File: src/rtl/seg_pkg.sv
// rtl/seg_pkg.sv - shared states, glyph constants and helpers for the seven-segment scanner
package seg_pkg;

  localparam int NDIG = 8;

  typedef enum logic [1:0] {
    IDLE  = 2'd0,
    DRIVE = 2'd1,
    GAP   = 2'd2
  } state_t;

  // Active-low glyphs, bit order {g,f,e,d,c,b,a}
  localparam logic [6:0] SEG_0     = 7'b1000000;
  localparam logic [6:0] SEG_1     = 7'b1111001;
  localparam logic [6:0] SEG_2     = 7'b0100100;
  localparam logic [6:0] SEG_3     = 7'b0110000;
  localparam logic [6:0] SEG_4     = 7'b0011001;
  localparam logic [6:0] SEG_5     = 7'b0010010;
  localparam logic [6:0] SEG_6     = 7'b0000010;
  localparam logic [6:0] SEG_7     = 7'b1111000;
  localparam logic [6:0] SEG_8     = 7'b0000000;
  localparam logic [6:0] SEG_9     = 7'b0010000;
  localparam logic [6:0] SEG_MINUS = 7'b0111111;
  localparam logic [6:0] SEG_E     = 7'b0000110;
  localparam logic [6:0] SEG_BLANK = 7'b1111111;

  // Index of the most significant nonzero nibble; invalid nibbles count as
  // nonzero so an error glyph is never blanked. An all-zero word yields 0.
  function automatic logic [2:0] find_msd(input logic [4*NDIG-1:0] v);
    logic [2:0] m;
    m = 3'd0;
    for (int k = 0; k < NDIG; k++) begin
      if (v[4*k +: 4] != 4'h0) m = 3'(k);
    end
    return m;
  endfunction

endpackage

File: src/rtl/seg_decoder.sv
// rtl/seg_decoder.sv - nibble to active-low seven-segment glyph, 'E' for non-decimal
module seg_decoder
  import seg_pkg::*;
(
  input  logic [3:0] nibble,
  output logic [6:0] glyph
);

  // Decimal digits map to their glyphs; 10-15 fall back to the error glyph
  always_comb begin
    glyph = SEG_E;
    case (nibble)
      4'd0:    glyph = SEG_0;
      4'd1:    glyph = SEG_1;
      4'd2:    glyph = SEG_2;
      4'd3:    glyph = SEG_3;
      4'd4:    glyph = SEG_4;
      4'd5:    glyph = SEG_5;
      4'd6:    glyph = SEG_6;
      4'd7:    glyph = SEG_7;
      4'd8:    glyph = SEG_8;
      4'd9:    glyph = SEG_9;
      default: glyph = SEG_E;
    endcase
  end

endmodule

File: src/rtl/seven_seg_scanner.sv
// rtl/seven_seg_scanner.sv - 8-digit multiplexed common-anode display scanner with tear-free updates
module seven_seg_scanner
  import seg_pkg::*;
#(
  parameter int CLK_DIV    = 50000,
  parameter int GAP_CYCLES = 16
) (
  input  logic        clock,
  input  logic        reset,
  input  logic        load,
  input  logic [31:0] bcd,
  input  logic        neg,
  output logic [6:0]  segs,
  output logic [7:0]  dig_sel,
  output logic        frame_start,
  output logic        sign_ovf
);

  // One shared phase counter serves both DRIVE and GAP, sized for the longer
  localparam int CNT_MAX = (CLK_DIV > GAP_CYCLES) ? CLK_DIV : GAP_CYCLES;
  localparam int CW      = $clog2(CNT_MAX);
  localparam logic [CW-1:0] DRIVE_LAST = CW'(CLK_DIV - 1);
  localparam logic [CW-1:0] GAP_LAST   = CW'(GAP_CYCLES - 1);

  state_t        state_q, state_d;
  logic [2:0]    idx_q, idx_d;
  logic [CW-1:0] cnt_q, cnt_d;
  logic [31:0]   shadow_bcd_q, shadow_bcd_d;
  logic          shadow_neg_q, shadow_neg_d;
  logic [31:0]   active_bcd_q, active_bcd_d;
  logic          active_neg_q, active_neg_d;
  logic          sign_ovf_q, sign_ovf_d;
  logic [6:0]    segs_q, segs_d;
  logic [7:0]    dig_sel_q, dig_sel_d;
  logic          frame_start_q, frame_start_d;

  logic [2:0]    msd;
  logic [3:0]    cur_nibble;
  logic [6:0]    dec_glyph;
  logic [6:0]    glyph;

  assign msd        = find_msd(active_bcd_q);
  assign cur_nibble = active_bcd_q[{idx_q, 2'b00} +: 4];

  seg_decoder u_dec (
    .nibble (cur_nibble),
    .glyph  (dec_glyph)
  );

  // Glyph for the digit under scan: blank above msd, minus just above msd
  always_comb begin
    glyph = dec_glyph;
    if (idx_q > msd) begin
      glyph = SEG_BLANK;
      if (active_neg_q && ({1'b0, idx_q} == ({1'b0, msd} + 4'd1))) begin
        glyph = SEG_MINUS;
      end
    end
  end

  // Next-state: scan FSM, shadow capture, frame-boundary active update
  always_comb begin
    state_d      = state_q;
    idx_d        = idx_q;
    cnt_d        = cnt_q;
    shadow_bcd_d = shadow_bcd_q;
    shadow_neg_d = shadow_neg_q;
    active_bcd_d = active_bcd_q;
    active_neg_d = active_neg_q;

    if (load) begin
      shadow_bcd_d = bcd;
      shadow_neg_d = neg;
    end

    case (state_q)
      IDLE: begin
        if (load) begin
          active_bcd_d = bcd;
          active_neg_d = neg;
          state_d      = DRIVE;
          idx_d        = 3'd0;
          cnt_d        = '0;
        end
      end
      DRIVE: begin
        if (cnt_q == DRIVE_LAST) begin
          state_d = GAP;
          cnt_d   = '0;
        end else begin
          cnt_d = cnt_q + 1'b1;
        end
      end
      GAP: begin
        if (cnt_q == GAP_LAST) begin
          state_d = DRIVE;
          cnt_d   = '0;
          idx_d   = idx_q + 3'd1;
          // Wrap 7 -> 0 is the frame boundary; a load on this very edge
          // only reaches the shadow, so the old shadow is taken here.
          if (idx_q == 3'd7) begin
            active_bcd_d = shadow_bcd_q;
            active_neg_d = shadow_neg_q;
          end
        end else begin
          cnt_d = cnt_q + 1'b1;
        end
      end
      default: begin
        state_d = IDLE;
        idx_d   = 3'd0;
        cnt_d   = '0;
      end
    endcase

    sign_ovf_d = active_neg_d && (active_bcd_d[31:28] != 4'h0);
  end

  // Registered pin drive, derived from the current scan position
  always_comb begin
    segs_d        = SEG_BLANK;
    dig_sel_d     = 8'hFF;
    frame_start_d = 1'b0;
    if (state_q == DRIVE) begin
      segs_d        = glyph;
      dig_sel_d     = ~(8'h01 << idx_q);
      frame_start_d = (idx_q == 3'd0) && (cnt_q == '0);
    end
  end

  // State and output registers with immediate blanking on reset
  always_ff @(posedge clock or posedge reset) begin
    if (reset) begin
      state_q       <= IDLE;
      idx_q         <= 3'd0;
      cnt_q         <= '0;
      shadow_bcd_q  <= '0;
      shadow_neg_q  <= 1'b0;
      active_bcd_q  <= '0;
      active_neg_q  <= 1'b0;
      sign_ovf_q    <= 1'b0;
      segs_q        <= SEG_BLANK;
      dig_sel_q     <= 8'hFF;
      frame_start_q <= 1'b0;
    end else begin
      state_q       <= state_d;
      idx_q         <= idx_d;
      cnt_q         <= cnt_d;
      shadow_bcd_q  <= shadow_bcd_d;
      shadow_neg_q  <= shadow_neg_d;
      active_bcd_q  <= active_bcd_d;
      active_neg_q  <= active_neg_d;
      sign_ovf_q    <= sign_ovf_d;
      segs_q        <= segs_d;
      dig_sel_q     <= dig_sel_d;
      frame_start_q <= frame_start_d;
    end
  end

  assign segs        = segs_q;
  assign dig_sel     = dig_sel_q;
  assign frame_start = frame_start_q;
  assign sign_ovf    = sign_ovf_q;

endmodule

File: config.mk
export PLATFORM = asap7
export DESIGN_NAME = seven_seg_scanner
export DESIGN_NICKNAME = d
export VERILOG_FILES = /design/src/rtl/seg_pkg.sv /design/src/rtl/seg_decoder.sv /design/src/rtl/seven_seg_scanner.sv
export SDC_FILE = /design/constraint.sdc
export NUM_CORES = 1
export LEC_CHECK = 0
export ABC_CLOCK_PERIOD_IN_PS = 750
export BUFFER_PORTS_ARGS = -buffer_cell BUFx2_ASAP7_75t_R
export CORE_MARGIN = 1.2
export CORE_UTILIZATION = 33
export CORNER = BC
export DETAILED_ROUTE_END_ITERATION = 12
export GPL_TIMING_DRIVEN = 0
export REMOVE_ABC_BUFFERS = 1
export SYNTH_ARGS = -nofsm -noshare
export SYNTH_HDL_FRONTEND = slang
export SYNTH_SLANG_ARGS = --single-unit
File: constraint.sdc
# times in ps, capacitances in fF
create_clock -name clock -period 750 [get_ports clock]
set_input_delay 225 -clock clock [delete_from_list [all_inputs] [get_ports clock]]
set_output_delay 225 -clock clock [all_outputs]
set_load 2 [all_outputs]
==> results.json <==
{
  "start_util_pct": 33.9,
  "worst_slew_pin_slew_ps": 252,
  "setup_viol": 0,
  "clock_path_buffers": 2,
  "insertedDiodeCount": 0,
  "nNetsFinal": 725,
  "place_inst": 792,
  "leakage_nw": 45.2,
  "clk_pin_slew_ps": 23,
  "route.detailed.drc": 0,
  "grt_max_degree": 43,
  "required_ps": 787,
  "path_max_fanout": 31,
  "synth_cell_types": 37,
  "clkLatencyLatePin_ps": 51,
  "place_congestion": 0.543,
  "grt_usage_pct": 5.97,
  "relSlewSlack_pct": 21.1,
  "fin_worst_skew_ps": 4.67,
  "syn2layout_area_growth_pct": 15.0,
  "grt.m4_usage_pct": 1.56,
  "die_h_um": 18.1,
  "power_per_cell_area_nw_per_um2": 9370,
  "max_freq_mhz": 2230,
  "wl_um": 1570,
  "ir_drop_uv": 2530,
  "hold_path_class": "register to register",
  "ys_seq_area_share_pct": 48.3,
  "num_vias": 5405,
  "core.rowCount": 57,
  "cts_tree": "done",
  "synthCells": 551,
  "fin_cells": 808,
  "tns_ps": 0,
  "gr-total-overflow": 0,
  "cts-htree-levels": 3,
  "ys_seq_elements": 104,
  "cap_viol_max_count": 0,
  "core_um2": 241,
  "num-fill-cells": 1170,
  "avgSynthCellArea_um2": 0.148,
  "postCtsHoldBufs": 0,
  "final.min_clock_period_ps": 448,
  "critPathArrivalTime_ps": 486,
  "die_x_um": 18.1,
  "status": "complete, no violations",
  "io_pins": 53,
  "clock_sinks": 104,
  "cp-start-kind": "input port",
  "busiest_layer": "M2",
  "layout_common_cells": "104 x DFFASRHQNx1, 104 x TIEHIx1, 93 x NAND2x1",
  "power_mw": 0.880,
  "drt_pass1_iterations": 4,
  "synth_area_um2": 81.7,
  "dieArea_um2": 329,
  "drive_gt1_share_pct": 30.5,
  "synth_flop_cell": "DFFASRHQNx1",
  "cts_buffers": 9,
  "wl_per_cell_um": 1.95,
  "dr.first_iter.drc_count": 191,
  "pre_cts_ws_ps": 249,
  "drv_slew": 0,
  "vias_per_cell": 6.69,
  "hold_viol": 0,
  "rsz0062_at_grt": "false",
  "globalRoutem3Util_pct": 12.2,
  "grt_pass1_wl_um": 2570,
  "postCtsSetupBuffers": 0,
  "yosysWarningCount": 1,
  "cts_resized": 0,
  "layout_setup_ws_ps": 302,
  "synthArstFlopShare_pct": 100,
  "timing.hold.ws_ps": 40.2,
  "dp_hpwl_um": 1140,
  "grt_pass1_vias": 5289,
  "crit_type": "input port to register",
  "cp-end-kind": "register",
  "min_period_over_period_pct": 59.8,
  "io_buffers": 52,
  "root_buffer": "BUFx4",
  "m2_usage_pct": 13.2,
  "ant_nets": 0
}
## Yosys cell counts (2+ instances only)
cell | instances | area [um2]
INVx1 | 46 | 2.01
AND3x1 | 22 | 1.92
BUFx6f | 3 | 0.437
NOR2x1 | 5 | 0.437
OA211x2 | 44 | 5.13
AND2x2 | 22 | 1.92
XNOR2x2 | 4 | 0.642
AO21x2 | 2 | 0.204
AO21x1 | 25 | 2.19
OA21x2 | 41 | 4.18
OR2x2 | 10 | 0.875
OAI21x1 | 7 | 0.816
NAND2x2 | 2 | 0.292
OR4x1 | 7 | 0.714
AO32x1 | 4 | 0.467
AND4x1 | 12 | 1.22
AO221x1 | 2 | 0.292
AND5x1 | 2 | 0.233
BUFx2 | 21 | 1.53
BUFx3 | 5 | 0.437
NAND2x1 | 93 | 8.14
AO221x2 | 3 | 0.481
OR3x1 | 14 | 1.22
DFFASRHQNx1 | 104 | 39.4
XOR2x2 | 5 | 0.802
AOI21x1 | 35 | 4.08
## metrics by stage
stage	cell area (um2)	utilization, %
3_3_place_gp	90.5	37.6
2_1_floorplan	83.4	-
4_1_cts	93.9	39.0
5_1_grt	93.9	39.0
3_5_place_dp	91.5	38.0
6_report	93.9	39.0
## report_power, final
group | switching [mW] | leakage (nW) | internal [mW] | total (mW)
combinational | 0.216 | 31.7 | 0.213 | 0.428
clock | 0.0770 | 1.41 | 0.0460 | 0.123
sequential | 0.0629 | 12.2 | 0.266 | 0.329
total | 0.356 | 45.2 | 0.525 | 0.880
## path summary, 6_finish.rpt
kind                       slack, ps            start  cells past startpoint         endpoint
max                              302             load                      8         sign_ovf
min                               40  active_bcd_q[3]                      1  active_bcd_q[3]
max reg2reg                      387         idx_q[1]                      7          segs[6]
min reg2reg                       40  active_bcd_q[3]                      1  active_bcd_q[3]
max in group asynchronous        485            reset                      3       dig_sel[7]
min in group asynchronous        194            reset                      2      frame_start
## logic make-up after synthesis
| family | after synthesis | share of synthesized area (%) |
|---|---|---|
| other | 1 | 0.0536 |
| xor gates and xnor gates | 9 | 1.77 |
| AOI/OAI and AO/OA | 166 | 22.4 |
| and+or+nand+nor | 193 | 21.5 |
| DFF | 104 | 48.3 |
| buffers and inverters | 78 | 5.94 |
## layer usage
layer  vias to the layer above  wire (um)  share of wire (%)
M4                          46        102                6.5
M3                         231        794                 50
M2                        3063        617                 39
M7                           -          0                  0
M6                           0          0                  0
M5                           2         59                3.7
M1                        2063          -                  -
## cell type report
| class | instances | area (um2) | area share, % |
|---|---|---|---|
| sequential | 104 | 39.4 | 42.0 |
| multi-input combinational | 368 | 37.4 | 39.8 |
| timing repair buffer | 55 | 4.75 | 5.06 |
| tie | 104 | 4.55 | 4.84 |
| tap | 114 | 3.32 | 3.54 |
| inverter | 47 | 2.10 | 2.24 |
| clock buffer | 11 | 1.22 | 1.30 |
| clock inverter | 5 | 1.18 | 1.26 |
## critical path, cell delays in order
cell and delay (ps):
BUFx2 15, INVx2 42, NAND2x1 29, OA211x2 41
NAND2x2 53, AO221x2 42, OR3x1 14, OA21x2 15
## sequential cells by signal, indices dropped and copies added (netlist names)
register and cells:
shadow_bcd_q 32, active_neg_q 1, state_q 2, sign_ovf 1
idx_q 3, active_bcd_q 32, segs 7, cnt_q 16
dig_sel 8, shadow_neg_q 1, frame_start 1
(Power assumes the default switching activity.)
